### src/rtl/funcion_pkg.sv
// rtl/funcion_pkg.sv - shared states and defaults for the function-block sequencer
package funcion_pkg;

  typedef enum logic [1:0] {REPOSO, APLICA, MUESTRA, FIN} estado_t;

  localparam int          N_DEF        = 3;
  localparam int          DWELL_DEF    = 2;
  localparam logic [7:0]  ESPERADO_DEF = 8'h5C;

endpackage

### src/rtl/contador_permanencia.sv
// rtl/contador_permanencia.sv - loadable down-counter timing how long each vector is held
module contador_permanencia #(
  parameter int W = 2
) (
  input  logic         clk,
  input  logic         rst_n,
  input  logic         carga,
  input  logic [W-1:0] valor,
  output logic         fin_cuenta
);

  logic [W-1:0] r_cuenta;

  always_ff @(posedge clk or negedge rst_n) begin
    if (!rst_n) begin
      r_cuenta <= '0;
    end else if (carga) begin
      r_cuenta <= valor;
    end else if (r_cuenta != '0) begin
      r_cuenta <= r_cuenta - 1'b1;
    end
  end

  assign fin_cuenta = (r_cuenta == '0);

endmodule

### src/rtl/secuenciador_funcion.sv
// rtl/secuenciador_funcion.sv - sweeps all input vectors of the function under test and captures its truth table
// FUNCION_VERIFICA_EN adds the fallo/n_fallas comparison against ESPERADO.
module secuenciador_funcion
  import funcion_pkg::*;
#(
  parameter int N     = N_DEF,
  parameter int DWELL = DWELL_DEF
`ifdef FUNCION_VERIFICA_EN
  ,
  parameter logic [(2**N)-1:0] ESPERADO = (2**N)'(ESPERADO_DEF)
`endif
) (
  input  logic                clk,
  input  logic                rst_n,
  input  logic                inicio,
  input  logic                abortar,
  output logic [N-1:0]        vec_o,
  input  logic                z_i,
  output logic                ocupado,
  output logic                listo,
  output logic [(2**N)-1:0]   resultado
`ifdef FUNCION_VERIFICA_EN
  ,
  output logic                fallo,
  output logic [N:0]          n_fallas
`endif
);

  localparam int DW = (DWELL > 1) ? $clog2(DWELL) : 1;

  estado_t             r_estado;
  estado_t             w_siguiente;
  logic [N-1:0]        r_idx;
  logic [(2**N)-1:0]   r_resultado;
  logic                w_ultimo;
  logic                w_arranca;
  logic                w_muestrea;
  logic                w_carga;
  logic                w_fin_cuenta;

  assign w_ultimo   = (r_idx == N'((2**N) - 1));
  assign w_arranca  = (r_estado == REPOSO) && inicio && !abortar;
  assign w_muestrea = (r_estado == MUESTRA) && !abortar;
  // Reload the dwell counter on every entry into APLICA, from REPOSO or MUESTRA
  assign w_carga    = (w_siguiente == APLICA) && (r_estado != APLICA);

  contador_permanencia #(.W(DW)) u_permanencia (
    .clk        (clk),
    .rst_n      (rst_n),
    .carga      (w_carga),
    .valor      (DW'(DWELL - 1)),
    .fin_cuenta (w_fin_cuenta)
  );

  always_ff @(posedge clk or negedge rst_n) begin
    if (!rst_n) begin
      r_estado <= REPOSO;
    end else begin
      r_estado <= w_siguiente;
    end
  end

  always_comb begin
    w_siguiente = r_estado;
    ocupado     = (r_estado != REPOSO);
    listo       = 1'b0;
    vec_o       = r_idx;
    case (r_estado)
      REPOSO: begin
        vec_o = '0;
        if (inicio) w_siguiente = APLICA;
      end
      APLICA:  if (w_fin_cuenta) w_siguiente = MUESTRA;
      MUESTRA: w_siguiente = w_ultimo ? FIN : APLICA;
      FIN: begin
        listo       = !abortar;
        w_siguiente = REPOSO;
      end
      default: w_siguiente = REPOSO;
    endcase
    if (abortar) w_siguiente = REPOSO;
  end

  always_ff @(posedge clk or negedge rst_n) begin
    if (!rst_n) begin
      r_idx       <= '0;
      r_resultado <= '0;
    end else if (w_arranca) begin
      r_idx       <= '0;
      r_resultado <= '0;
    end else if (w_muestrea) begin
      r_resultado[r_idx] <= z_i;
      if (!w_ultimo) r_idx <= r_idx + 1'b1;
    end
  end

  assign resultado = r_resultado;

`ifdef FUNCION_VERIFICA_EN
  logic [N:0] r_n_fallas;
  logic [N:0] w_n_fallas_sig;
  logic       r_fallo;

  assign w_n_fallas_sig = r_n_fallas + (N+1)'(z_i != ESPERADO[r_idx]);

  always_ff @(posedge clk or negedge rst_n) begin
    if (!rst_n) begin
      r_n_fallas <= '0;
      r_fallo    <= 1'b0;
    end else if (w_arranca) begin
      r_n_fallas <= '0;
      r_fallo    <= 1'b0;
    end else if (w_muestrea) begin
      r_n_fallas <= w_n_fallas_sig;
      if (w_ultimo) r_fallo <= (w_n_fallas_sig != '0);
    end
  end

  assign fallo    = r_fallo;
  assign n_fallas = r_n_fallas;
`endif

endmodule
### config.mk
export PLATFORM = asap7
export DESIGN_NAME = secuenciador_funcion
export DESIGN_NICKNAME = d
export VERILOG_FILES = /design/src/rtl/funcion_pkg.sv /design/src/rtl/contador_permanencia.sv /design/src/rtl/secuenciador_funcion.sv
export SDC_FILE = /design/constraint.sdc
export NUM_CORES = 1
export LEC_CHECK = 0
export BUFFER_PORTS_ARGS = -buffer_cell BUFx2_ASAP7_75t_R
export CORE_MARGIN = 0.5
export CORE_UTILIZATION = 41
export CORNER = TC
export DETAILED_ROUTE_END_ITERATION = 12
export GPL_TIMING_DRIVEN = 0
export PLACE_DENSITY = 0.66
export SLEW_MARGIN = 30
export SYNTH_ARGS = -nofsm -noshare
export SYNTH_HDL_FRONTEND = slang
export SYNTH_SLANG_ARGS = --single-unit
export TNS_END_PERCENT = 10
### constraint.sdc
# times in ps, capacitances in fF
create_clock -name clk -period 370 [get_ports clk]
set_clock_uncertainty 20 [all_clocks]
set_input_delay 18.5 -clock clk [delete_from_list [all_inputs] [get_ports clk]]
set_output_delay 18.5 -clock clk [all_outputs]
set_load 5 [all_outputs]
Word-level counts from Yosys, hierarchy flattened --
Index checks and enable logic that the tools add are counted.
Storage, ports and cells: memories 0, input bits 5, bits in writable memories 0, bits in registers 14, logic and storage cells 42, bits in latches 0, ROM bits 0
Cells by class: equality and inequality tests 7, shift-type cells 0, muxes and demuxes 17, reduce and logical (&&, ||, !) cells 10, div/mod/pow operators 0, multipliers 0, magnitude comparators 2, add/subtract/negate cells 2, bitwise operators 0
Operators with widths (count):
- 8-bit two-way mux | 2
- 3-bit two-way mux | 4
- 8-bit bitwise mux | 1
- 2-bit two-way mux | 4
- 2-bit case mux with 4 select lines | 1
- 1-bit logical AND | 5
- 2-bit by 1-bit equality test with 1-bit output (second input constant) | 2
- 2-bit equality test (second input constant) | 2
- 3-bit by 4-bit less-than comparator with 1-bit output (second input constant) | 1
- 1-bit two-way mux | 4
- 2-bit by 1-bit != test with 1-bit output (second input constant) | 2
- 2-bit nonzero test | 2
- 3-bit by 1-bit adder with 3-bit output (second input constant) | 1
- 1-bit demux with 3-bit select | 1
- 3-bit equality test (second input constant) | 1
- 3-bit by 1-bit >= comparator with 1-bit output (second input constant) | 1
- 2-bit zero test | 1
- 2-bit AND reduction | 1
- 1-bit zero test | 1
- 1-bit subtractor (second input constant) | 1

Longest topological paths before layout --
Gate-level depths: netlist of the first run.
depth after elaboration 7, gate-level depth with buffers 5, gate-level depth less buffers 4

Cells and area by module --
From an unflattened synthesis of the first run, not the netlist that was laid out.
Second synthesis, totals: cell total of the unflattened synthesis 94, area total of the unflattened synthesis 12.349 um2
Modules (own cells, without submodules):
- secuenciador_funcion | cells each 91, area each 11.781 um2, times used 1, seq. area each 4.928 um2
- contador_permanencia | cells each 3, area each 0.569 um2, times used 1, seq. area each 0.379 um2

Worst setup path before layout of the first run --
OpenSTA, ideal clock, no wires.
path type register -> register, start point register r_idx[1], end point register r_idx[1], data required time 331.1 ps, path slack 123.1 ps, stages on the path, launching flop included 5, library setup time 18.9 ps, data arrival time 208.0 ps, cells stage by stage DFFASRHQNx1 -> OR2x2 -> OR4x2 -> NAND2x2 -> AO22x2
On the way: word-level cells in the longest chain between the ends 4, elaborated cells on any way between the ends 7, those cells by class add/sub: 1; eq/ne: 2; mux: 3; reduce/logical: 1
Ends and longest elaborated chain:
- from (decl) | line secuenciador_funcion.sv:33 | logic [N-1:0] r_idx;
- from (signal assigned) | line secuenciador_funcion.sv:93 | if (!w_ultimo) r_idx <= r_idx + 1'b1;
- 3-bit by 1-bit adder with 3-bit output | line secuenciador_funcion.sv:93
- 3-bit two-way mux | line secuenciador_funcion.sv:93
- 3-bit two-way mux | line secuenciador_funcion.sv:91 | end else if (w_muestrea) begin
- 3-bit two-way mux | line secuenciador_funcion.sv:88 | end else if (w_arranca) begin
Several ways; a longest one is shown, not always the timed one. The select of a mux whose other input is x is not followed. A chain may end at the register's enable or synchronous reset.

Worst setup path in the final report of the first run --
Same ends and word-level chain as after synthesis.

==> summary.md, run 1 <==
| Metric | Value |
|---|---|
| Status | complete, no violations |
| CTS max path bufs | 2 |
| Fin crit share | 0.707 |
| Port buffer count | 17 |
| Post-DP HPWL | 158 um |
| Crit path capture type | flip-flop |
| Compound-Gate Fraction of Synth Area | 0.199 |
| Sequential area share after synthesis | 0.455 |
| Yosys warns | 1 |
| Core Area | 27.1 sq um |
| Post-synthesis register bit count | 14 |
| Chip width | 6.33 um |
| Synthesized cell area | 11.7 sq um |
| Area share of xor/xnor cells in the synthesized design | 0 |
| Global Route Usage Sum | 0.0689 |
| Kind of critical path | reg2reg |
| Congestion Overflow GR | 0 |
| Slew Limit Fails | 0 |
| Largest family of logic cells by synthesized area | simple AND/OR/NAND/NOR gates |
| Min Hold Slack | around 1.6 ps |
| Worst hold-check path type | in2async |
| Filler Cell Count | 156 |
| Simple-gate share of the synthesized area | 0.249 |
| Final hold vios | 0 |
| Clock Sink Count | 14 |
| Finished Core Util | 0.568 |
| Top-count cell post-synth | INVx1 |
| Die area | 40.1 sq um |
| Average size of a mapped cell | 0.133 sq um |
| FF/Latch Area | 5.31 sq um |
| Root buffer cell | BUFx2 |
| RSZ-0062 raised after global routing | no |
| Worst R2R End | r_idx[1]$_DFFE_PN0P_ |
| WL M4 | ~21 um |
| M2 wire length | 77 um |
| ANT nets after route | 0 |
| Final setup violation count | 0 |
| Max Cap Viol | 0 |
| Maximum VDD drop | 0.00418 V |
| Netlist cell types | 24 |
| Fin Setup TNS | 0 ps |
| Flop-to-flop setup slack | 108 ps |
| Initial core utilization | 0.430 |
| Worst Max-Slew Pin Slew | approximately 62 ps |
| Nets | approximately 130 |
| Top FF cell, synth | DFFASRHQNx1 |
| Area share of the largest cell type after synthesis | 0.455 |
| Global-route wire length before repair | ~350 um |
| Drt first pass iters | 2 |
| Die height | 6.33 um |
| Adder-Cell Fraction of Synth Area | 0 |
| Share of cells above drive strength 1 | 0.367 |
| Area of the multi-input gates | 5.22 sq um |
| Max-slew headroom | 0.805 |
| Post-CTS Setup Bufs | 0 |
| Startpoint Class | flip-flop |
| Total Wirelength | 213 um |
| Total Power | around 140 uW |
| Leak | 0.0108 uW |
| Total CTS buffers | 3 |
| Crit path DAT | 270 ps |
| Worst-path clk slew | between 20 and 30 ps |
| Gp weighted congestion | 0.474 |
| Min Tclk post-route | 262 ps |
| Pin count of the biggest net entering global routing | 15 |
| Synth async-reset ratio | 1.00 |
| CTS tree | done |
| Power Density | between 8000 and 9000 mW/mm^2 |
| WL per Instance | between 1 and 1.5 um |
| DR WL M3 | 104 um |
| Cell taking the most area after synthesis | DFFASRHQNx1 |
| Num rows | 19 |
| Via Count | 965 |
| Max frequency | approximately 3.8 GHz |
| Diode count | 0 |
| Vias in the first global route | 877 |
| Worst R2R Path Depth | 4 |
| Area growth from synthesis to layout | 32.1% |
| Clock latency at the later pin of the worst-skew pair | between 40 and 50 ps |
| DRT iter0 DRCs | 34 |
| Via/cell ratio | 5.81 |
| Critical Path RT | around 380 ps |
| CP max FO | 8 |
| Top cells by area, synth | DFFASRHQNx1 (45%), NAND2x1 (7.5%), AO32x1 (7.0%), INVx1 (6.8%), OA211x2 (5.0%) |
| Worst R2R Start | r_idx[1]$_DFFE_PN0P_ |
| Top cells by count, synth | INVx1 (18), DFFASRHQNx1 (14), NAND2x1 (10) |
| I/O Pins | 18 |
| DRC | 0 |
| Syn Inst Count | 88 |
| H-tree Lvls | 1 |
[power by group]
group | total, uW | switching, uW | internal (uW)
Sequential | 46.9 | 7.07 | 39.8
Combinational | 59.7 | 33.9 | 25.8
Clock | 31.8 | 14.5 | 17.3
Total | 138 | 55.4 | 82.9
[worst max path at each step]
stage	start	endpoint
2_1_floorplan	r_idx[1]$_DFFE_PN0P_	r_idx[1]$_DFFE_PN0P_
3_3_place_gp	r_idx[1]$_DFFE_PN0P_	r_idx[1]$_DFFE_PN0P_
3_5_place_dp	r_idx[1]$_DFFE_PN0P_	r_idx[1]$_DFFE_PN0P_
4_1_cts	r_idx[1]$_DFFE_PN0P_	r_idx[1]$_DFFE_PN0P_
5_1_grt	r_estado[1]$_DFF_PN0_	r_idx[0]$_DFFE_PN0P_
6_report	r_idx[1]$_DFFE_PN0P_	r_idx[1]$_DFFE_PN0P_
[critical path, stage by stage, from the launching register on]
cell and delay, ps:
DFFASRHQNx1 86, OR2x2 36, OR4x2 58, NAND2x2 21, AO22x2 26
[metrics by stage]
stage / instance area [sq um] / std cells / setup WS [ps]
after CTS: 15.4 / 166 / 109
after floorplan: 12.2 / 101 / 123
after global placement: 14.6 / 156 / 114
after global routing: 15.4 / 166 / 102
final: 15.4 / 166 / 108
after detailed placement: 14.6 / 156 / 112
[repair_timing]
action                    CTS  global route
hold buffers                6             0
hold endpoints to repair   21             0
gates resized for setup     0             0
[per-layer routing]
metal | up-vias | global-route usage | share of wire
M1 | 367 | - | -
M2 | 507 | 0.156 | 0.36
M3 | 73 | 0.130 | 0.49
M4 | 18 | 0.0207 | 0.099
M5 | 0 | 0.0351 | 0.042
M6 | 0 | 0 | 0
M7 | - | 0 | 0
[layout by cell type, fill, tap and decap left out, types with 3 or more instances in the layout]
cell type / Yosys / layout
DFFASRHQNx1: 14 / 14
NOR2x1: 3 / 3
AND2x2: 4 / 4
OA211x2: 5 / 5
AND3x1: 4 / 4
BUFx2: 1 / 27
AO21x1: 4 / 4
NAND2x1: 10 / 10
AO32x1: 7 / 7
INVx1: 18 / 18
TIEHIx1: 1 / 14
[area by class of cell]
cell class | count | area share
Sequential cell | 14 | 0.344
Multi-Input combinational cell | 52 | 0.339
Timing Repair Buffer | 23 | 0.109
Tap cell | 38 | 0.0719
Inverter | 18 | 0.0511
Tie cell | 14 | 0.0397
Clock buffer | 4 | 0.0255
Buffer | 3 | 0.0199
[registers in the layout, summed over array words and instances, names as in the netlist]
signal	flops
resultado	8
r_idx	3
r_estado	2
u_permanencia.r_cuenta	1
[cells by family (layout without fill, tap and decap cells)]
kind of cell | count (synthesis) | count (layout)
AOI/OAI and AO/OA | 21 | 21
DFF | 14 | 14
buffers and inverters | 21 | 48
and+or+nand+nor | 31 | 31
other | 1 | 14
No activity file was read; power rests on OpenSTA's default activity.
==> run 2, diff against run 1 <==
PLACE_DENSITY = 0.68   (was 0.66)
clock period = 235 ps   (was 370 ps; I/O delays follow)
==> run 2 against run 1 <==
Global-route usage up 0.51 points. Register-to-register slack worse by 120 ps. The flow now finishes with violations (negative setup slack). Highest routed layer unchanged. Sequential share of layout area down 1.6 points. Cell area up 5.0%. Sequential cell count unchanged.
==> summary.md, run 2 (same netlist as run 1, synthesis figures left out) <==
| Metric | Value |
|---|---|
| Worst Max-Slew Pin Slew | 61.2 ps (-1.09 ps) |
| Min Tclk post-route | 247 ps (-14.6 ps) |
| Die area | 40.1 sq um (unchanged) |
| Port buffer count | 17 (unchanged) |
| Chip width | 6.33 um (unchanged) |
| Crit path capture type | flip-flop |
| Maximum VDD drop | 0.00880 V (+110%) |
| Congestion Overflow GR | 0 (unchanged) |
| Worst-path clk slew | 26 ps (about the same) |
| Worst R2R Start | r_idx[2]$_DFFE_PN0P_ |
| Hold path cells | 4 |
| Total Power | 233 uW (+68%) |
| Area growth from synthesis to layout | 38.8% |
| Largest stage delay, worst path | 64 ps (-22 ps) |
| Startpoint Class | flip-flop |
| Total Wirelength | 228 um (+7.0%) |
| Min Hold Slack | 4.56 ps (+2.92 ps) |
| CP delay by family, top | simple AND/OR/NAND/NOR gates |
| Vias in the first global route | 934 (+6.5%) |
| Most frequent cells in the layout | BUFx2 (29), INVx1 (17), DFFASRHQNx1 (14), TIEHIx1 (14), NAND2x1 (10) |
| Via/cell ratio | 5.51 (-5.1%) |
| Total CTS buffers | 3 (unchanged) |
| Via Count | 965 (unchanged) |
| DRT iter0 DRCs | 12 (-65%) |
| CP Buf/Inv Count | 1 (+1) |
| Max reg flops | 8 (unchanged) |
| CTS tree | done |
| ANT nets after route | 0 (unchanged) |
| Hold endpoint | r_estado[1]$_DFF_PN0_ |
| Setup slack after layout | -11.9 ps (-120 ps) |
| Root buffer cell | BUFx2 |
| Clock latency at the later pin of the worst-skew pair | 42 ps (about the same) |
| Leak | 0.0121 uW (+12%) |
| Post-DP HPWL | 165 um (+4.3%) |
| CP max FO | 5 (-3) |
| Final hold vios | 0 (unchanged) |
| DRC | 0 (unchanged) |
| Num rows | 19 (unchanged) |
| Nets | 143 (+6.7%) |
| Critical Path RT | 242 ps (-137 ps) |
| Final setup violation count | 14 (+14) |
| Global Route Usage Sum | 0.0740 (+0.00510) |
| Pin count of the biggest net entering global routing | 15 (unchanged) |
| WL per Instance | 1.30 um (+1.5%) |
| DP Worst Slack | -21.5 ps (-133 ps) |
| Drt first pass iters | 3 (+1) |
| Gp weighted congestion | 0.472 (-0.42%) |
| Filler Cell Count | 166 (+6.4%) |
| Worst R2R Path Depth | 5 (+1) |
| Slowest cell on the critical path | DFFASRHQNx1 |
| Max Cap Viol | 0 (unchanged) |
| Die height | 6.33 um (unchanged) |
| RSZ-0062 raised after global routing | yes |
| Failing checks | negative setup slack |
| Crit path depth | 5 (+1) |
| Flop-to-flop setup slack | -12 ps (-120 ps) |
| Worst hold-check path type | in2reg |
| Initial core utilization | 0.430 (unchanged) |
| Core Area | 27.1 sq um (unchanged) |
| Crit. Startpoint | r_idx[2]$_DFFE_PN0P_ |
| Hold path start | abortar |
| I/O Pins | 18 (unchanged) |
| Status | complete, but fails checks |
| CP Cell Sequence | BUFx6f -> OR2x2 -> OR4x2 -> NAND2x2 -> AO22x2 |
| Share of cells above drive strength 1 | 0.416 (+0.0489) |
| Most common cell after layout, fill and taps aside | BUFx2 |
| Power Density | 14400 mW/mm^2 (+60%) |
| Crit path DAT | 254 ps (-17 ps) |
| Clock Sink Count | 14 (unchanged) |
| Kind of critical path | reg2reg |
| Max frequency | 4.05 GHz (+5.9%) |
| H-tree Lvls | 1 (unchanged) |
| Diode count | 0 (unchanged) |
| Fin Setup TNS | -103 ps (-103 ps) |
| Slew Limit Fails | 0 (unchanged) |
| Global-route wire length before repair | 381 um (+8.2%) |
| Fin crit share | 1.05 (+0.344) |
| Area of the multi-input gates | 5.22 sq um (unchanged) |
| FF/Latch Area | 5.31 sq um (unchanged) |
| Worst R2R End | r_idx[1]$_DFFE_PN0P_ |
| CTS max path bufs | 2 (unchanged) |
| Max-slew headroom | 0.809 (+0.00339) |
## run 2: worst max path at each step
stage                                     to  slack (ps)
floorplan           resultado[3]$_DFFE_PN0P_          -7
global placement    resultado[1]$_DFFE_PN0P_         -16
detailed placement  resultado[1]$_DFFE_PN0P_         -21
CTS                     r_idx[1]$_DFFE_PN0P_         -13
global route            r_idx[1]$_DFFE_PN0P_         -18
finish                  r_idx[1]$_DFFE_PN0P_         -12
## run 2: timing repair
action                                  4_1_cts  5_1_grt
hold buffers                                  8        1
setup buffers                                 6        0
endpoints found under the setup margin       15       16
gates cloned                                  0        0
hold endpoints to repair                     23        4
gates resized for setup                       1        1
pin swaps                                     5        4
## run 2: worst reg2reg max path, stage by stage (launching register included)
cell and delay, ps:
DFFASRHQNx1 64, BUFx6f 23, OR2x2 24, OR4x2 58, NAND2x2 18, AO22x2 24
## run 2: metal layers
metal / up-vias / wire (um) / track usage
M6: 0 / 0 / 0
M1: 385 / - / -
M2: 514 / 82 / 0.151
M3: 50 / 124 / 0.161
M5: 0 / 8 / 0.0298
M7: - / 0 / 0
M4: 16 / 13 / 0.0196
## run 2: final cells by class
type | count | area share
Sequential cell | 14 | 0.328
Multi-Input combinational cell | 52 | 0.323
Timing Repair Buffer | 32 | 0.150
Tap cell | 38 | 0.0685
Inverter | 18 | 0.0495
Tie cell | 14 | 0.0378
Clock buffer | 4 | 0.0243
Buffer | 3 | 0.0189
## run 2: stage by stage
stage / std cells / util / cell area (sq um)
after CTS: 174 / 0.593 / 16.1
after global placement: 156 / 0.537 / 14.6
after global routing: 175 / 0.596 / 16.2
after detailed placement: 156 / 0.537 / 14.6
final: 175 / 0.596 / 16.2
after floorplan: 101 / - / 12.2
## run 2: report_power, final
group	internal [uW]	total [uW]	switching (uW)
Clock	27.3	50.6	23.3
Sequential	62.7	68.7	6.00
Combinational	51.4	113	62.1
Total	141	233	91.4
